$ cat src/rtl/grid_move_ctrl.sv
// Player-position controller: queues keyboard moves, applies one per frame tick,
// bounds-checks the target cell and asks the tile store whether it is a wall.
module grid_move_ctrl #(
  parameter int COORD_W = 5,
  parameter int MAX_X   = 31,
  parameter int MAX_Y   = 31,
  parameter int START_X = 1,
  parameter int START_Y = 1,
  parameter int QDEPTH  = 4,
  parameter int MAP_W   = 2
) (
  input  logic                       clk,
  input  logic                       resetn,
  input  logic                       frame_tick,
  input  logic                       move_valid,
  input  logic [2:0]                 move_code,
  input  logic [MAP_W-1:0]           map_sel,
  output logic                       tile_req,
  output logic [COORD_W-1:0]         tile_x,
  output logic [COORD_W-1:0]         tile_y,
  output logic [MAP_W-1:0]           tile_map,
  input  logic                       tile_ack,
  input  logic                       tile_wall,
  output logic [COORD_W-1:0]         x_pos,
  output logic [COORD_W-1:0]         y_pos,
  output logic                       moved,
  output logic                       blocked,
  output logic                       dropped,
  output logic [$clog2(QDEPTH):0]    q_count,
  output logic                       busy,
  output logic [1:0]                 fsm_state
);

  localparam int PW = $clog2(QDEPTH);
  localparam int CW = PW + 1;

  localparam logic [1:0] S_IDLE   = 2'd0;
  localparam logic [1:0] S_CALC   = 2'd1;
  localparam logic [1:0] S_LOOKUP = 2'd2;

  // Handshake: tile_req rises with stable tile_x/tile_y/tile_map and stays high
  // until the cycle tile_ack is sampled; tile_wall is only meaningful in that cycle.

  logic [1:0]         state;
  logic [2:0]         mem [QDEPTH];
  logic [PW-1:0]      wr_ptr;
  logic [PW-1:0]      rd_ptr;
  logic [2:0]         mv;
  logic               code_ok;
  logic               push;
  logic               pop;
  logic               full;
  logic [COORD_W-1:0] cand_x;
  logic [COORD_W-1:0] cand_y;
  logic               edge_hit;

  assign code_ok   = (move_code >= 3'd1) && (move_code <= 3'd4);
  assign full      = (q_count == CW'(QDEPTH));
  // A pop in the same cycle does not make room: fullness is judged before the pop.
  assign push      = move_valid && code_ok && !full;
  assign pop       = (state == S_IDLE) && frame_tick && (q_count != '0);
  assign busy      = (state != S_IDLE);
  assign fsm_state = state;

  always_comb begin
    cand_x   = x_pos;
    cand_y   = y_pos;
    edge_hit = 1'b0;
    case (mv)
      3'd1: if (y_pos == '0) edge_hit = 1'b1;
            else cand_y = y_pos - COORD_W'(1);
      3'd2: if (y_pos == COORD_W'(MAX_Y)) edge_hit = 1'b1;
            else cand_y = y_pos + COORD_W'(1);
      3'd3: if (x_pos == '0) edge_hit = 1'b1;
            else cand_x = x_pos - COORD_W'(1);
      3'd4: if (x_pos == COORD_W'(MAX_X)) edge_hit = 1'b1;
            else cand_x = x_pos + COORD_W'(1);
      default: edge_hit = 1'b1;
    endcase
  end

  always_ff @(posedge clk) begin
    if (push) mem[wr_ptr] <= move_code;
  end

  always_ff @(posedge clk or negedge resetn) begin
    if (!resetn) begin
      state    <= S_IDLE;
      wr_ptr   <= '0;
      rd_ptr   <= '0;
      q_count  <= '0;
      mv       <= 3'd0;
      tile_req <= 1'b0;
      tile_x   <= '0;
      tile_y   <= '0;
      tile_map <= '0;
      x_pos    <= COORD_W'(START_X);
      y_pos    <= COORD_W'(START_Y);
      moved    <= 1'b0;
      blocked  <= 1'b0;
      dropped  <= 1'b0;
    end else begin
      moved   <= 1'b0;
      blocked <= 1'b0;
      dropped <= move_valid && code_ok && full;
      if (push) wr_ptr <= wr_ptr + PW'(1);
      if (pop)  rd_ptr <= rd_ptr + PW'(1);
      q_count <= q_count + CW'(push) - CW'(pop);
      case (state)
        S_IDLE: begin
          if (pop) begin
            mv    <= mem[rd_ptr];
            state <= S_CALC;
          end
        end
        S_CALC: begin
          if (edge_hit) begin
            blocked <= 1'b1;
            state   <= S_IDLE;
          end else begin
            tile_x   <= cand_x;
            tile_y   <= cand_y;
            tile_map <= map_sel;
            tile_req <= 1'b1;
            state    <= S_LOOKUP;
          end
        end
        S_LOOKUP: begin
          if (tile_ack) begin
            tile_req <= 1'b0;
            state    <= S_IDLE;
            if (tile_wall) begin
              blocked <= 1'b1;
            end else begin
              x_pos <= tile_x;
              y_pos <= tile_y;
              moved <= 1'b1;
            end
          end
        end
        default: state <= S_IDLE;
      endcase
    end
  end

endmodule

$ cat config.mk
export PLATFORM = asap7
export DESIGN_NAME = grid_move_ctrl
export DESIGN_NICKNAME = d
export VERILOG_FILES = /design/src/rtl/grid_move_ctrl.sv
export SDC_FILE = /design/constraint.sdc
export NUM_CORES = 1
export LEC_CHECK = 0
export ABC_AREA = 1
export BUFFER_PORTS_ARGS = -buffer_cell BUFx2_ASAP7_75t_R
export CAP_MARGIN = 10
export CORE_MARGIN = 1
export CORE_UTILIZATION = 43
export CORNER = TC
export CTS_CLUSTER_DIAMETER = 25
export DETAILED_ROUTE_END_ITERATION = 10
export PLACE_DENSITY = 0.67
export SYNTH_ARGS = -nofsm -noshare
export SYNTH_HDL_FRONTEND = slang
export SYNTH_SLANG_ARGS = --single-unit
$ cat constraint.sdc
# times in ps, capacitances in fF
create_clock -name clk -period 310 [get_ports clk]
set_clock_uncertainty 10 [all_clocks]
set_input_delay 0 -clock clk [delete_from_list [all_inputs] [get_ports clk]]
set_output_delay 0 -clock clk [all_outputs]
set_load 1 [all_outputs]
$ cat asap7_excerpts/config.mk
# From asap7/config.mk (excerpt)
# The design's config.mk overrides what is set with ?=.
export DONT_USE_CELLS          = *x1p*_ASAP7* *xp*_ASAP7*
export DONT_USE_CELLS          += SDF* ICG*
export MIN_ROUTING_LAYER       ?= M2
export MIN_CLK_ROUTING_LAYER   ?= M4
export MAX_ROUTING_LAYER       ?= M7
$ cat asap7_excerpts/tech.lef
# From asap7/lef/asap7_tech_1x_201209.lef (excerpt)
LAYER M1
  TYPE ROUTING ;
  DIRECTION VERTICAL ;
  PITCH 0.036 ;
  WIDTH 0.018 ;
END M1
LAYER M2
  TYPE ROUTING ;
  DIRECTION HORIZONTAL ;
  WIDTH 0.018 ;
  PITCH 0.045 0.036 ;
END M2
LAYER M3
  TYPE ROUTING ;
  DIRECTION VERTICAL ;
  PITCH 0.036 ;
  WIDTH 0.018 ;
END M3
LAYER M4
  TYPE ROUTING ;
  DIRECTION HORIZONTAL ;
  PITCH 0.048 ;
  WIDTH 0.024 ;
END M4
LAYER M5
  TYPE ROUTING ;
  DIRECTION VERTICAL ;
  PITCH 0.048 ;
  WIDTH 0.024 ;
END M5
LAYER M6
  TYPE ROUTING ;
  DIRECTION HORIZONTAL ;
  PITCH 0.064 ;
  WIDTH 0.032 ;
END M6
LAYER M7
  TYPE ROUTING ;
  DIRECTION VERTICAL ;
  PITCH 0.064 ;
  WIDTH 0.032 ;
  TYPE ROUTING ;
  DIRECTION VERTICAL ;
END M7
# From asap7/lef/asap7sc7p5t_28_R_1x_220121a.lef (excerpt)
SITE asap7sc7p5t
  CLASS CORE ;
  SIZE 0.054 BY 0.270 ;
END asap7sc7p5t
$ cat asap7_excerpts/setRC.tcl
# From asap7/setRC.tcl (excerpt)
# Resistance in kohm and capacitance in fF, per um of wire. Final timing uses extracted values instead.
set_layer_rc -layer M2 -resistance 4.62311E-02 -capacitance 1.84542E-01
set_layer_rc -layer M3 -resistance 3.63251E-02 -capacitance 1.53955E-01
set_layer_rc -layer M4 -resistance 2.03083E-02 -capacitance 1.89434E-01
set_layer_rc -layer M5 -resistance 1.93005E-02 -capacitance 1.71593E-01
set_layer_rc -layer M6 -resistance 1.18619E-02 -capacitance 1.76146E-01
set_layer_rc -layer M7 -resistance 1.25311E-02 -capacitance 1.47030E-01
set_wire_rc -signal -resistance 3.23151E-02 -capacitance 1.73323E-01
set_wire_rc -clock -resistance 5.13971E-02 -capacitance 1.44549E-01
$ cat asap7_excerpts/cells.lib
/* Excerpt of the cell library that the flow read, with its values unchanged. It holds, for a
   selection of cell families, the type with the most instances after synthesis (run 1). Some cells
   of the worst setup path after synthesis (run 1) are included. Delay tables are given for some
   arcs of that path, cut to the rows and columns near its slews and loads. Of an arc's conditions,
   only those that set its delay on the path are kept. Units and nominal conditions, the same in
   each file, are given once. Everything else is left out. */
/* asap7/lib/NLDM/asap7sc7p5t_AO_RVT_TT_nldm_211120.lib.gz */
library (asap7sc7p5t_AO_RVT_TT_nldm_211120) {
  delay_model : table_lookup;
  capacitive_load_unit (1,ff);
  leakage_power_unit : "1pW";
  time_unit : "1ps";
  voltage_unit : "1V";
  nom_temperature : 25;
  nom_voltage : 0.7;
  operating_conditions (PVT_0P7V_25C) {
    process : 1;
    temperature : 25;
    voltage : 0.7;
  }
  cell (AO21x1_ASAP7_75t_R) {
    area : 0.08748;
    leakage_power () {
      value : 121.333;
    }
    pin (Y) {
      direction : output;
      function : "(A1 * A2) + (B)";
    }
    pin (A1) {
      direction : input;
      capacitance : 0.556025;
    }
    pin (A2) {
      direction : input;
      capacitance : 0.57002;
    }
    pin (B) {
      direction : input;
      capacitance : 0.570737;
    }
  }
}
/* asap7/lib/NLDM/asap7sc7p5t_INVBUF_RVT_TT_nldm_220122.lib.gz */
library (asap7sc7p5t_INVBUF_RVT_TT_nldm_211120) {
  lu_table_template (delay_template_7x7_x1) {
    variable_1 : input_net_transition;
    variable_2 : total_output_net_capacitance;
  }
  cell (INVx1_ASAP7_75t_R) {
    area : 0.04374;
    leakage_power () {
      value : 51.1588;
    }
    pin (Y) {
      direction : output;
      function : "!A";
      timing () {
        related_pin : "A";
        timing_sense : negative_unate;
        timing_type : combinational;
        cell_fall (delay_template_7x7_x1) {
          index_1 ("20, 40, 80");
          index_2 ("0.72, 1.44, 2.88");
          values ( \
            "10.1061, 13.3743, 18.4017", \
            "13.269, 17.8226, 24.5832", \
            "17.3575, 23.7179, 33.1966" \
          );
        }
      }
    }
    pin (A) {
      direction : input;
      capacitance : 0.619928;
    }
  }
}
/* asap7/lib/NLDM/asap7sc7p5t_OA_RVT_TT_nldm_211120.lib.gz */
library (asap7sc7p5t_OA_RVT_TT_nldm_211120) {
  cell (OAI21x1_ASAP7_75t_R) {
    area : 0.11664;
    leakage_power () {
      value : 140.085;
    }
    pin (Y) {
      direction : output;
      function : "(!A1 * !A2) + (!B)";
    }
    pin (A1) {
      direction : input;
      capacitance : 1.1124;
    }
    pin (A2) {
      direction : input;
      capacitance : 0.952497;
    }
    pin (B) {
      direction : input;
      capacitance : 1.25069;
    }
  }
}
/* asap7/lib/NLDM/asap7sc7p5t_SEQ_RVT_TT_nldm_220123.lib */
library (asap7sc7p5t_SEQ_RVT_TT_nldm_220123) {
  lu_table_template (delay_template_7x7) {
    variable_1 : input_net_transition;
    variable_2 : total_output_net_capacitance;
  }
  cell (DFFASRHQNx1_ASAP7_75t_R) {
    area : 0.37908;
    leakage_power () {
      value : 288.555;
    }
    pin (QN) {
      direction : output;
      function : "IQN";
      timing () {
        related_pin : "CLK";
        timing_sense : non_unate;
        timing_type : rising_edge;
        cell_rise (delay_template_7x7) {
          index_1 ("5, 10");
          index_2 ("2.88, 5.76");
          values ( \
            "65.0016, 79.1087", \
            "66.7304, 80.8384" \
          );
        }
      }
    }
    pin (CLK) {
      direction : input;
      capacitance : 0.462899;
    }
    pin (D) {
      direction : input;
      capacitance : 0.561679;
    }
    pin (RESETN) {
      direction : input;
      capacitance : 0.73979;
    }
    pin (SETN) {
      direction : input;
      capacitance : 1.07945;
    }
    ff (IQN,IQNN) {
      clear : "!SETN";
      clocked_on : "CLK";
      next_state : "!D";
      preset : "!RESETN";
    }
  }
}
/* asap7/lib/NLDM/asap7sc7p5t_SIMPLE_RVT_TT_nldm_211120.lib.gz */
library (asap7sc7p5t_SIMPLE_RVT_TT_nldm_211120) {
  lu_table_template (delay_template_7x7_x1) {
    variable_1 : input_net_transition;
    variable_2 : total_output_net_capacitance;
  }
  cell (AND2x2_ASAP7_75t_R) {
    area : 0.08748;
    pin (Y) {
      direction : output;
      function : "(A * B)";
      timing () {
        related_pin : "B";
        timing_sense : positive_unate;
        timing_type : combinational;
        cell_fall (delay_template_7x7_x1) {
          index_1 ("10, 20");
          index_2 ("1.44, 2.88, 5.76");
          values ( \
            "20.6979, 23.8095, 29.1045", \
            "24.3725, 27.4639, 32.7735" \
          );
        }
      }
    }
    pin (A) {
      direction : input;
      capacitance : 0.483326;
    }
    pin (B) {
      direction : input;
      capacitance : 0.526322;
    }
  }
  cell (FAx1_ASAP7_75t_R) {
    area : 0.20412;
    pin (CON) {
      direction : output;
      function : "(!A * !B) + (!A * !CI) + (!B * !CI)";
      timing () {
        related_pin : "CI";
        timing_sense : negative_unate;
        timing_type : combinational;
        when : "(!A * B)";
        cell_rise (delay_template_7x7_x1) {
          index_1 ("20, 40");
          index_2 ("0.72, 1.44, 2.88");
          values ( \
            "23.0903, 28.9828, 40.3977", \
            "29.4827, 35.5839, 47.0042" \
          );
        }
      }
    }
    pin (SN) {
      direction : output;
      function : "(A * B * !CI) + (A * !B * CI) + (!A * B * CI) + (!A * !B * !CI)";
    }
    pin (A) {
      direction : input;
      capacitance : 1.82696;
    }
    pin (B) {
      direction : input;
      capacitance : 1.99671;
    }
    pin (CI) {
      direction : input;
      capacitance : 1.49446;
    }
  }
  cell (NAND2x1_ASAP7_75t_R) {
    area : 0.08748;
    leakage_power () {
      value : 91.2355;
    }
    pin (Y) {
      direction : output;
      function : "(!A) + (!B)";
    }
    pin (A) {
      direction : input;
      capacitance : 0.990183;
    }
    pin (B) {
      direction : input;
      capacitance : 0.990331;
    }
  }
  cell (NOR2x1_ASAP7_75t_R) {
    area : 0.08748;
    pin (Y) {
      direction : output;
      function : "(!A * !B)";
      timing () {
        related_pin : "B";
        timing_sense : negative_unate;
        timing_type : combinational;
        cell_fall (delay_template_7x7_x1) {
          index_1 ("10, 20");
          index_2 ("1.44, 2.88");
          values ( \
            "11.5417, 16.4448", \
            "14.8341, 19.867" \
          );
        }
      }
    }
    pin (A) {
      direction : input;
      capacitance : 1.00136;
    }
    pin (B) {
      direction : input;
      capacitance : 1.01718;
    }
  }
  cell (OR3x1_ASAP7_75t_R) {
    area : 0.08748;
    pin (Y) {
      direction : output;
      function : "(A) + (B) + (C)";
      timing () {
        related_pin : "C";
        timing_sense : positive_unate;
        timing_type : combinational;
        cell_fall (delay_template_7x7_x1) {
          index_1 ("20, 40, 80");
          index_2 ("0.72, 1.44");
          values ( \
            "31.1625, 34.7543", \
            "34.8504, 38.4776", \
            "40.131, 43.9123" \
          );
        }
      }
    }
    pin (A) {
      direction : input;
      capacitance : 0.591509;
    }
    pin (B) {
      direction : input;
      capacitance : 0.553062;
    }
    pin (C) {
      direction : input;
      capacitance : 0.553348;
    }
  }
  cell (XOR2x2_ASAP7_75t_R) {
    area : 0.16038;
    pin (Y) {
      direction : output;
      function : "(A * !B) + (!A * B)";
      timing () {
        related_pin : "A";
        timing_sense : negative_unate;
        timing_type : combinational;
        when : "B";
        cell_fall (delay_template_7x7_x1) {
          index_1 ("40, 80");
          index_2 ("1.44, 2.88");
          values ( \
            "34.4458, 37.431", \
            "39.7311, 42.7322" \
          );
        }
      }
    }
    pin (A) {
      direction : input;
      capacitance : 0.920837;
    }
    pin (B) {
      direction : input;
      capacitance : 0.972031;
    }
  }
}
Word-level counts from Yosys, hierarchy flattened:

Memories as Yosys holds them, arrays and structs flattened. A register that Yosys moved wholly into a read port is not among the register bits.
Cells that the tools add are included.

* flip-flop bits (word level): 35
* latch bits: 0
* memory bits (writable): 12
* bits in read-only memories: 0
* logic and storage cells: 84
* memories kept: 1

Memories
* mem: words 4, bits a word 3, read ports 1, clocked after Yosys merged registers in 1, write ports 1, line 45 `logic [2:0] mem [QDEPTH];`

* add/sub/neg operators: 8
* multiply operators: 0
* div/mod/pow operators: 0
* $lt $le $gt $ge: 2
* equality and inequality tests: 12
* shifts and indexed selects: 0
* mux-type cells: 27
* bitwise operators: 2
* reduce and logical (&&, ||, !) cells: 19

Operators by type and width (number)
* $mux 5: 4
* $pmux 5 s2: 2
* $mux 1: 14
* $add 5x1->5 const B: 2
* $eq 5x5->1 const B: 2
* $logic_not 5->1: 2
* $sub 5x1->5 const B: 2
* $eq 3x2->1 const B: 2
* $eq 3x3->1 const B: 2
* $logic_and 1x1->1: 6
* $mux 2: 3
* $ne 2x2->1 const B: 3
* $pmux 2 s3: 1
* $reduce_and 2->1: 3
* $reduce_and 3->1: 2
* $add 2x1->2 const B: 2
* $pmux 1 s2: 2
* $pmux 1 s4: 1
* $reduce_bool 2->1: 2
* $add 3x1->3: 1
* $eq 3x1->1 const B: 1
* $ge 3x1->1 const B: 1
* $le 3x3->1 const B: 1
* $reduce_bool 3->1: 1
* other kinds (6): 8

Longest topological paths before layout:

Gate-level depths: netlist (run 1).

* depth after elaboration: 6
* depth in mapped cells: 10
* gate-level depth less buffers: 9

Least setup slack after synthesis (run 1):

Ideal clock, no wire load.

* path type: reg-to-reg
* start point: register q_count[1]
* end point: register q_count[2]
* setup time: 18.9 ps
* data arrival time: 315.3 ps
* slack: -34.2 ps
* stages on the path, launching flop included: 10
* buffers on the path: 1
* cells stage by stage: DFFASRHQNx1 -> INVx1 -> OR3x1 -> AND2x2 -> BUFx3 -> XOR2x2 -> NOR2x1 -> FAx1 -> XOR2x2 -> XOR2x2

* longest elaborated chain between the ends: 5
* elaborated cells on any way between the ends: 7
* those cells by class: add/sub: 2; eq/ne: 1; reduce/logical: 4

Ends and longest elaborated chain
* start: declaration: line 29 `output logic [$clog2(QDEPTH):0] q_count,`
* start signal: assignment: line 108 `q_count <= q_count + CW'(push) - CW'(pop);`
* $eq 3x3->1: line 58 `assign full = (q_count == CW'(QDEPTH));`
* $logic_not 1->1: line 60 `assign push = move_valid && code_ok && !full;`
* $logic_and 1x1->1: line 60
* $add 3x1->3: line 108
* $sub 3x1->3 (*): line 108

Every way passes the cells marked *; elsewhere a longest branch is shown, timed or not.
A chain may end at the register's enable or synchronous reset.

Worst setup path after layout (run 1):

* start point: register q_count[0]
* end point: register q_count[2]

Same word-level chain as after synthesis.

The excerpt's cells in the synthesized netlist (run 1):

Cells by type
* INVx1: number 46, area 2.012 um2
* DFFASRHQNx1: number 38, area 14.405 um2
* AO21x1: number 35, area 3.062 um2
* NAND2x1: number 34, area 2.974 um2
* OAI21x1: number 27, area 3.149 um2
* NOR2x1: number 25, area 2.187 um2
* XOR2x2: number 13, area 2.085 um2
* AND2x2: number 5, area 0.437 um2
* OR3x1: number 5, area 0.437 um2
* FAx1: number 1, area 0.204 um2
* other types (25): number 122, area 18.079 um2
* all cells: number 351, area 49.033 um2

Cell delays on the worst setup path before layout (run 1):

Ideal clock, no wire load.

* path type: reg-to-reg
* launch clock arrival: 0.0 ps

Arcs
* DFFASRHQNx1: timing arc CLK->QN, transitions rise->rise, input transition 0.0 ps, fanout 4, load capacitance 3.98 fF, arc delay 68.7 ps
* INVx1: timing arc A->Y, transitions rise->fall, input transition 48.5 ps, fanout 3, load capacitance 2.11 fF, arc delay 22.5 ps
* OR3x1: timing arc C->Y, transitions fall->fall, input transition 25.1 ps, fanout 2, load capacitance 1.12 fF, arc delay 34.1 ps
* AND2x2: timing arc B->Y, transitions fall->fall, input transition 14.8 ps, fanout 1, load capacitance 0.63 fF, arc delay 20.7 ps
* BUFx3: timing arc A->Y, transitions fall->fall, input transition 7.4 ps, fanout 10, load capacitance 8.14 fF, arc delay 26.2 ps
* XOR2x2: timing arc B->Y, transitions fall->rise, input transition 22.6 ps, fanout 2, load capacitance 1.86 fF, arc delay 39.6 ps
* NOR2x1: timing arc B->Y, transitions rise->fall, input transition 15.0 ps, fanout 1, load capacitance 1.49 fF, arc delay 13.4 ps
* FAx1: timing arc CI->CON, transitions fall->rise, input transition 22.9 ps, fanout 1, load capacitance 0.84 fF, arc delay 25.0 ps
* XOR2x2: timing arc A->Y, transitions rise->fall, input transition 40.7 ps, fanout 1, load capacitance 0.92 fF, arc delay 33.5 ps
* XOR2x2: timing arc A->Y, transitions fall->rise, input transition 10.7 ps, fanout 1, load capacitance 0.56 fF, arc delay 31.7 ps

* data arrival time: 315.3 ps
* required time: 281.1 ps
* slack: -34.2 ps

==> implementation parameters, run 1 <==
Parameter                              Value

CTS
  Worst-skew pair later-pin latency    61 ps
  Total clock buffers created by CTS    5
  CTS Root Buffer Type    BUFx4_ASAP7_75t_R
  TritonCTS clock tree    built
  CTS sink count    50
  Register clock-pin slew on the reported worst setup and hold paths    33 ps
  Max Buffers Root-to-Sink    2
  CTS H-tree lvls    2

Timing
  Final worst hold slack    2.706 ps
  Max Freq    between 3 and 4 GHz
  Count of endpoints failing hold in the final timing report    0
  Post-layout worst setup margin    7.578 ps
  Least-Margin Pin Slew    89.02 ps
  Tcrit/Tclk final    0.9756
  Unrepaired setup endpoints after global routing    yes
  Min Tclk post-route    slightly above 300 ps
  Number of max-slew violations in the final report    0
  Final setup vio count    0
  Setup TNS    0 ps
  Worst relative slew slack    0.7218

Placement
  Inst Count DP    ~530
  Count of port buffers added during placement    42
  HPWL Detailed    between 600 and 700 um
  Placement-stage worst setup slack    9.235 ps
  Final weighted congestion in routability-driven placement    roughly 0.53
  Cell Area, Placed    56.63 sq um

Power
  Reported leakage power    48.85 nW
  Largest voltage drop on the vdd net    0.006461 V
  Power, Total    1.133 mW
  Pwr Density    18570 nW/um^2

Yosys
  Share of synthesized flip-flops with an asynchronous set or reset    0.7600
  Sequential-to-total area share from yosys stat    0.3652
  Dominant cells by area after synthesis    DFFASRHQNx1_ASAP7_75t_R, NAND3x1_ASAP7_75t_R, DFFHQNx1_ASAP7_75t_R
  Synth Cell Area    49.03 sq um
  Distinct cell type count after synthesis    35
  Most used flip-flop cell after synthesis    DFFASRHQNx1_ASAP7_75t_R
  Yosys warns    1
  Number of register bits inferred by synthesis    50
  Most common cell in the netlist    INVx1_ASAP7_75t_R
  Synthesized area per cell    about 0.14 sq um
  Gate Count Post-Synth    351
  Synth top area share    0.2938
  Top cell types by occurrence after synthesis    INVx1_ASAP7_75t_R, DFFASRHQNx1_ASAP7_75t_R, AO21x1_ASAP7_75t_R, NAND2x1_ASAP7_75t_R, OAI21x1_ASAP7_75t_R
  Largest area contributor in the netlist    DFFASRHQNx1_ASAP7_75t_R

Floorplan
  Die height    ~13 um
  Die W    between 10 and 15 um
  Total die area    160.7 sq um
  Initial core utilization    0.4377
  CORE AREA    112.0 sq um
  Ports placed on the boundary    43
  Row Count    39

Cells and area
  Synthesis-to-finish area growth    24.38%
  Number of diodes added for antenna fixing    0
  Final std cells w/o fill    576
  Final instance area    around 61 sq um
  Final core utilization    0.5444
  Ratio of cells with drive above 1 in the final layout    0.3715
  Number of nets in the final layout    just over 500

Worst setup path
  Data arrival time of the critical path    341 ps
  Reg2Reg Setup Slack    8 ps
  Critical path fanouts, max    3
  Startpoint type of the worst setup path    flop
  Depth of the most critical reg-to-reg path    8
  Required arrival time at the worst endpoint    349 ps
  Type of the setup path with the least slack    reg2reg
  Setup crit end kind    flop

Route
  Wire length on M2    336 um
  Detailed Routing Iterations Pass 1    3
  Vias per cell    5.819
  Routed WL per cell    1.564 um
  Total via count after detailed routing    3352
  Amount of wire on M4 after detailed routing    46 um
  Violation count after the first detailed-route iteration    49
  Post-route DRC    0
  M3 routed WL    496 um
  Antenna viol nets, final    0
  Final wirelength    901 um

Worst hold path
  Worst hold path depth    6
  Worst Hold Class    in2reg

GRT
  Gr usage total    0.07087
  Maximum number of pins on one net before global-route repair    23
  Total grt overflow    0
  First-pass GRT wire length    1504 um
  Via count of the first global-routing pass    3185

Job
  Max_cap viols    0

Outcome
  Status    completed
-- worst paths after layout --
path                              startpoint    endpoint
worst min-delay path            move_code[0]   mem[3][0]
worst min register to register      tile_req    tile_req
min in group asynchronous             resetn     blocked
max in group asynchronous             resetn    x_pos[0]
worst max register to register    q_count[0]  q_count[2]
worst max-delay path              q_count[0]  q_count[2]
-- sequential cells by signal, summed over array words and instances (netlist names), 3 cells and up --
| register | flops |
|---|---|
| mv | 3 |
| tile_x | 5 |
| tile_y | 5 |
| q_count | 3 |
| y_pos | 5 |
| x_pos | 5 |
| mem | 12 |
-- kinds of logic (layout without fill, tap and decap cells) --
logic type / count (synthesis) / count (layout) / share of synthesized area
adder cells (fa/ha/maj): 1 / 1 / 0.004163
buffers and inverters: 73 / 183 / 0.1050
AND/OR/NAND/NOR: 131 / 131 / 0.3057
AO/OA/AOI/OAI: 80 / 80 / 0.1701
XOR/XNOR: 15 / 15 / 0.04906
flip-flops: 50 / 50 / 0.3652
other: 1 / 38 / 0.0008921
-- per-layer routing --
metal,vias to the layer above,global-route usage,part of all wire
M4,27,0.01742,0.051
M7,-,0,0
M2,1853,0.1519,0.37
M5,0,0.01572,0.024
M3,110,0.1576,0.55
M6,0,0,0
M1,1362,-,-
-- power by group --
part | switching, mW | leakage (nW) | internal [mW] | total [mW]
Combinational | 0.403 | 39.2 | 0.311 | 0.714
Clock | 0.0703 | 0.981 | 0.0356 | 0.106
Sequential | 0.0469 | 8.66 | 0.266 | 0.312
-- worst max-delay path, cell delays in order, from the launching register on --
cell and delay [ps]:
DFFASRHQNx1_ASAP7_75t_R 69, INVx2_ASAP7_75t_R 13, OR3x1_ASAP7_75t_R 32, AND2x2_ASAP7_75t_R 23, XOR2x2_ASAP7_75t_R 36, NOR2x1_ASAP7_75t_R 17, FAx1_ASAP7_75t_R 25, XOR2x2_ASAP7_75t_R 33
XOR2x2_ASAP7_75t_R 32
-- area by class of cell --
cell class / instances / area, sq um
Timing Repair Buffer: 118 / 9.579
Tie cell: 38 / 1.662
Fill cell: 585 / 51.03
Multi-Input combinational cell: 227 / 25.94
Sequential cell: 50 / 17.90
Inverter: 57 / 2.814
Clock inverter: 3 / 0.3062
Tap cell: 78 / 2.274
Clock buffer: 5 / 0.5103
-- cells in the final DEF (no fill, tap or decap), drive strengths merged --
master,count
BUF,123
INV,60
NAND2,45
DFFASRHQN,38
TIEHI,38
AO21,36
NOR2,30
OAI21,27
NAND3,27
AND3,16
XOR2,13
DFFHQN,12
AOI21,11
OR3,5
AND2,5
OA21,3
AND4,2
OAI22,2
XNOR2,2
NOR3,1
AOI22,1
FA,1
-- what timing repair did --
action                                 in CTS  in global routing
hold buffers                               35                  0
resized for setup                           0                  3
endpoints found under the hold margin      59                  0
setup buffers                               0                  8
setup endpoints to repair                   0                 12
(Power assumes the default switching activity.)
==> run 2: changes to the inputs <==
- CORE_ASPECT_RATIO: default -> 1.2
==> implementation parameters, run 2 (same netlist as run 1, synthesis figures left out) <==
Parameter                              Value

GRT
  Total grt overflow    0
  Via count of the first global-routing pass    3272
  Maximum number of pins on one net before global-route repair    37
  First-pass GRT wire length    1454 um
  Gr usage total    0.06910

Outcome
  Status    completed

Cells and area
  Final std cells w/o fill    578
  Leading cell type in the layout, fill and taps excluded    BUFx2_ASAP7_75t_R
  Total area of multi-input combinational cells    26.08 sq um
  Flip-flop count of the largest register after layout    12
  Ratio of cells with drive above 1 in the final layout    0.3618
  FILL cells    581
  Commonest cells after routing, fill and taps aside    BUFx2_ASAP7_75t_R, INVx1_ASAP7_75t_R, DFFASRHQNx1_ASAP7_75t_R, TIEHIx1_ASAP7_75t_R, AO21x1_ASAP7_75t_R
  Number of diodes added for antenna fixing    0
  Register bank with the most flops    mem
  Synthesis-to-finish area growth    23.58%
  Register cell area after layout    17.90 sq um
  Number of nets in the final layout    between 500 and 600

Timing
  Final setup vio count    0
  Count of endpoints failing hold in the final timing report    0
  Number of max-slew violations in the final report    0
  Min Tclk post-route    303.4 ps
  Max Freq    3.296 GHz
  Unrepaired setup endpoints after global routing    yes
  Tcrit/Tclk final    0.9787
  Setup TNS    0 ps
  Post-layout worst setup margin    6.590 ps
  Final worst hold slack    2.351 ps
  Least-Margin Pin Slew    157.3 ps
  Worst relative slew slack    0.5085

CTS
  Max Buffers Root-to-Sink    2
  Register clock-pin slew on the reported worst setup and hold paths    28 ps
  CTS sink count    50
  CTS Root Buffer Type    BUFx4_ASAP7_75t_R
  CTS H-tree lvls    2
  TritonCTS clock tree    built
  Worst-skew pair later-pin latency    59 ps
  Total clock buffers created by CTS    5

Worst setup path
  Setup crit end kind    flop
  Capture point of the worst reg-to-reg path    q_count[2]
  Critical path fanouts, max    2
  RR Startpoint    q_count[2]
  Library cell contributing the largest single delay on the critical path    DFFASRHQNx1_ASAP7_75t_R
  Reg2Reg Setup Slack    7 ps
  End point of the critical path    q_count[2]
  Data arrival time of the critical path    339 ps
  Worst path max stage delay    70 ps
  Startpoint type of the worst setup path    flop
  Cell Chain, Critical Path    BUFx3 -> OR3x1 -> NAND2x2 -> XOR2x2 -> NOR2x1 -> FAx1 -> XOR2x2 -> XOR2x2
  Crit path launch    q_count[2]
  Type of the setup path with the least slack    reg2reg
  Cell seen most often among critical-path stages    XOR2x2_ASAP7_75t_R
  Depth of the most critical reg-to-reg path    8
  Required arrival time at the worst endpoint    roughly 350 ps

Worst hold path
  Worst Hold Class    in2reg

Route
  Post-route DRC    0
  Vias per cell    roughly 5.6
  Total via count after detailed routing    between 3000 and 4000
  Detailed Routing Iterations Pass 1    3
  Violation count after the first detailed-route iteration    37
  Antenna viol nets, final    0
  Final wirelength    880 um
  Routed WL per cell    1.522 um

Placement
  Inst Count DP    531
  Count of port buffers added during placement    42
  Placement-stage worst setup slack    2.103 ps
  HPWL Detailed    roughly 670 um
  Final weighted congestion in routability-driven placement    0.5150

Power
  Reported leakage power    47.43 nW
  Largest voltage drop on the vdd net    0.008706 V
  Pwr Density    18360 nW/um^2

Floorplan
  Ports placed on the boundary    43
  CORE AREA    112.8 sq um
  Die height    13.70 um
  Total die area    160.9 sq um
  Row Count    43
  Initial core utilization    0.4345
  Die W    between 10 and 15 um

Job
  Max_cap viols    0
-- run 2: metrics by stage --
| stage | total power, mW | utilization | cell area (sq um) |
|---|---|---|---|
| 6_report | 1.112 | 0.5370 | 60.59 |
| 5_1_grt | 1.161 | 0.5370 | 60.59 |
| 4_1_cts | 1.100 | 0.5324 | 60.08 |
| 3_5_place_dp | 0.9825 | 0.5018 | 56.63 |
| 3_3_place_gp | 0.9752 | 0.5018 | 56.63 |
| 2_1_floorplan | 0.9292 | - | 50.74 |
-- run 2: power by group --
part | internal, mW | switching (mW) | total, mW
sequential | 0.266 | 0.0498 | 0.316
combinational | 0.289 | 0.396 | 0.686
clock | 0.0481 | 0.0628 | 0.111
-- run 2: worst min-delay path by stage --
stage                          start           to  slack, ps  cells past startpoint
after floorplan               resetn     x_pos[0]        -37                      0
after global placement    map_sel[1]  tile_map[1]         18                      3
after detailed placement  map_sel[1]  tile_map[1]         19                      3
after CTS                 map_sel[1]  tile_map[1]        0.7                      6
after global routing      map_sel[1]  tile_map[1]          2                      6
final                     map_sel[1]  tile_map[1]          2                      6
-- run 2: layer usage --
| metal | up-vias | track usage | wire (um) |
|---|---|---|---|
| M4 | 24 | 0.02086 | 56 |
| M2 | 1786 | 0.1326 | 299 |
| M1 | 1351 | - | - |
| M7 | - | 0 | 0 |
| M3 | 97 | 0.1622 | 508 |
| M5 | 0 | 0.01601 | 16 |
| M6 | 0 | 0 | 0 |
-- run 2: worst max-delay path, delay by kind of cell (launching register included) --
family / cells / cell delay, ps
xor gates and xnor gates: 3 / 92
adders and majority gates: 1 / 26
buffers and inverters: 1 / 27
DFF: 1 / 70
and+or+nand+nor: 3 / 65
-- run 2: layout make-up --
class | count | share of cell area
clock buffers | 7 | 0.01323
clock inverters | 1 | 0.001684
inverters | 57 | 0.04620
multi-input cells | 228 | 0.4305
flip-flops and latches | 50 | 0.2955
well taps | 86 | 0.04139
tie cells | 38 | 0.02743
repair buffers | 111 | 0.1441
-- run 2: timing repair --
| item | 4_1_cts | 5_1_grt |
|---|---|---|
| setup endpoints to repair | 0 | 13 |
| endpoints found under the hold margin | 62 | 0 |
| hold buffers | 35 | 0 |
| resized for setup | 0 | 3 |
| setup buffers | 0 | 3 |
==> run 3: changes to the inputs <==
- clock period: 310 -> 270 ps (I/O delays scaled with it)
==> implementation parameters, run 3 (same netlist as run 1, synthesis figures left out) <==
Parameter                              Value

Cells and area
  Register cell area after layout    ~18 sq um
  Ratio of cells with drive above 1 in the final layout    0.4430
  Synthesis-to-finish area growth    37.17%
  Commonest cells after routing, fill and taps aside    BUFx2_ASAP7_75t_R, BUFx3_ASAP7_75t_R, INVx1_ASAP7_75t_R
  Number of nets in the final layout    546
  Total area of multi-input combinational cells    27.63 sq um
  Number of diodes added for antenna fixing    0
  Flip-flop count of the largest register after layout    12
  Final instance area    around 67 sq um
  Leading cell type in the layout, fill and taps excluded    BUFx2_ASAP7_75t_R
  Register bank with the most flops    mem
  FILL cells    573

Route
  Total via count after detailed routing    3509
  Routed WL per cell    roughly 1.6 um
  Detailed Routing Iterations Pass 1    3
  Final wirelength    967 um
  Vias per cell    ~5.7
  Antenna viol nets, final    0
  Post-route DRC    0
  Violation count after the first detailed-route iteration    69

Worst setup path
  Depth of the most critical reg-to-reg path    8
  Startpoint type of the worst setup path    flop
  Data arrival time of the critical path    ~340 ps
  Reg2Reg Setup Slack    -36 ps
  Setup crit end kind    flop
  RR Startpoint    q_count[1]
  Type of the setup path with the least slack    reg2reg
  Required arrival time at the worst endpoint    slightly above 300 ps
  Critical path fanouts, max    3
  Capture point of the worst reg-to-reg path    q_count[2]

Placement
  Placement-stage worst setup slack    -36.88 ps
  Count of port buffers added during placement    42
  Final weighted congestion in routability-driven placement    0.5267
  Cell Area, Placed    61.67 sq um
  HPWL Detailed    727.9 um

CTS
  CTS H-tree lvls    2
  CTS Root Buffer Type    BUFx4_ASAP7_75t_R
  Register clock-pin slew on the reported worst setup and hold paths    31 ps
  Total clock buffers created by CTS    5
  Max Buffers Root-to-Sink    2
  CTS sink count    50
  TritonCTS clock tree    built
  Worst-skew pair later-pin latency    61 ps

Floorplan
  Ports placed on the boundary    43
  CORE AREA    112.8 sq um
  Die W    11.75 um
  Die height    ~14 um
  Row Count    43
  Initial core utilization    0.4345
  Total die area    around 160 sq um

Power
  Reported leakage power    57.70 nW
  Pwr Density    roughly 23000 nW/um^2
  Largest voltage drop on the vdd net    0.008722 V
  Power, Total    1.526 mW

Timing
  Count of endpoints failing hold in the final timing report    0
  Final setup vio count    18
  Least-Margin Pin Slew    128.7 ps
  Post-layout worst setup margin    -36.40 ps
  Setup TNS    -265.0 ps
  Min Tclk post-route    306.4 ps
  Tcrit/Tclk final    1.135
  Max Freq    3.264 GHz
  Worst relative slew slack    0.5977
  Unrepaired setup endpoints after global routing    yes
  Number of max-slew violations in the final report    0

GRT
  First-pass GRT wire length    1618 um
  Via count of the first global-routing pass    3583
  Maximum number of pins on one net before global-route repair    29
  Total grt overflow    0
  Global-route layer with the greatest usage    M3
  Global-route M4 utilization    0.02161
  M3 Track Usage GR    0.1784
  Global-route M2 utilization    0.1527
  Gr usage total    0.07701

Job
  Max_cap viols    0

Outcome
  Violations in the final reports    setup timing
  Status    finished, violations left

Worst hold path
  Worst Hold Class    in2async
## run 3: changes by cell type in the layout (fill, tap and decap cells not counted), sizes merged
cell	previous run	this run
NAND2	46	45
BUF	118	161
INV	58	59
## run 3: final cells by class
cell class	instances	area share
well taps	86	0.03729
repair buffers	155	0.2016
flip-flops and latches	50	0.2662
multi-input cells	227	0.4108
inverters	57	0.04206
clock buffers	6	0.01409
tie cells	38	0.02471
clock inverters	2	0.003252
## run 3: how the worst max path moves through the flow
stage	startpoint	endpoint	slack [ps]	cells past startpoint
floorplan	q_count[1]	q_count[2]	-65	9
global placement	q_count[0]	q_count[2]	-25	8
detailed placement	q_count[0]	q_count[2]	-37	8
CTS	q_count[1]	q_count[2]	-37	8
global route	q_count[1]	q_count[2]	-44	8
finish	q_count[1]	q_count[2]	-36	8
## run 3: repair_timing
item / 4_1_cts / 5_1_grt
setup buffers: 9 / 6
cloned: 1 / 0
pin swaps: 16 / 11
hold buffers: 30 / 0
endpoints found under the setup margin: 30 / 23
hold endpoints to repair: 57 / 0
resized for setup: 14 / 3
## run 3: where the power goes
part | internal [mW] | switching, mW
Combinational | 0.464 | 0.548
Clock | 0.0757 | 0.0830
Sequential | 0.305 | 0.0506
Total | 0.844 | 0.682
## run 3: through the flow
| step | hold slack (ps) | utilization | cells |
|---|---|---|---|
| floorplan | -36.67 | - | 388 |
| global placement | 17.13 | 0.5465 | 567 |
| detailed placement | 17.49 | 0.5465 | 567 |
| CTS | 0.5222 | 0.5895 | 615 |
| global route | 1.839 | 0.5960 | 621 |
| finish | 1.504 | 0.5960 | 621 |
## run 3: worst max-delay path, stage by stage, from the launching register on
cell	delay, ps
DFFASRHQNx1_ASAP7_75t_R	68
INVx2_ASAP7_75t_R	14
OR3x1_ASAP7_75t_R	34
AND2x2_ASAP7_75t_R	25
XOR2x2_ASAP7_75t_R	35
NOR2x1_ASAP7_75t_R	14
FAx1_ASAP7_75t_R	27
XOR2x2_ASAP7_75t_R	33
XOR2x2_ASAP7_75t_R	33
## run 3: layer usage
layer  wire, um  vias to the layer above
M1            -                     1424
M2          334                     1927
M7            0                        -
M6            0                        0
M4           63                       31
M3          547                      127
M5           22                        0
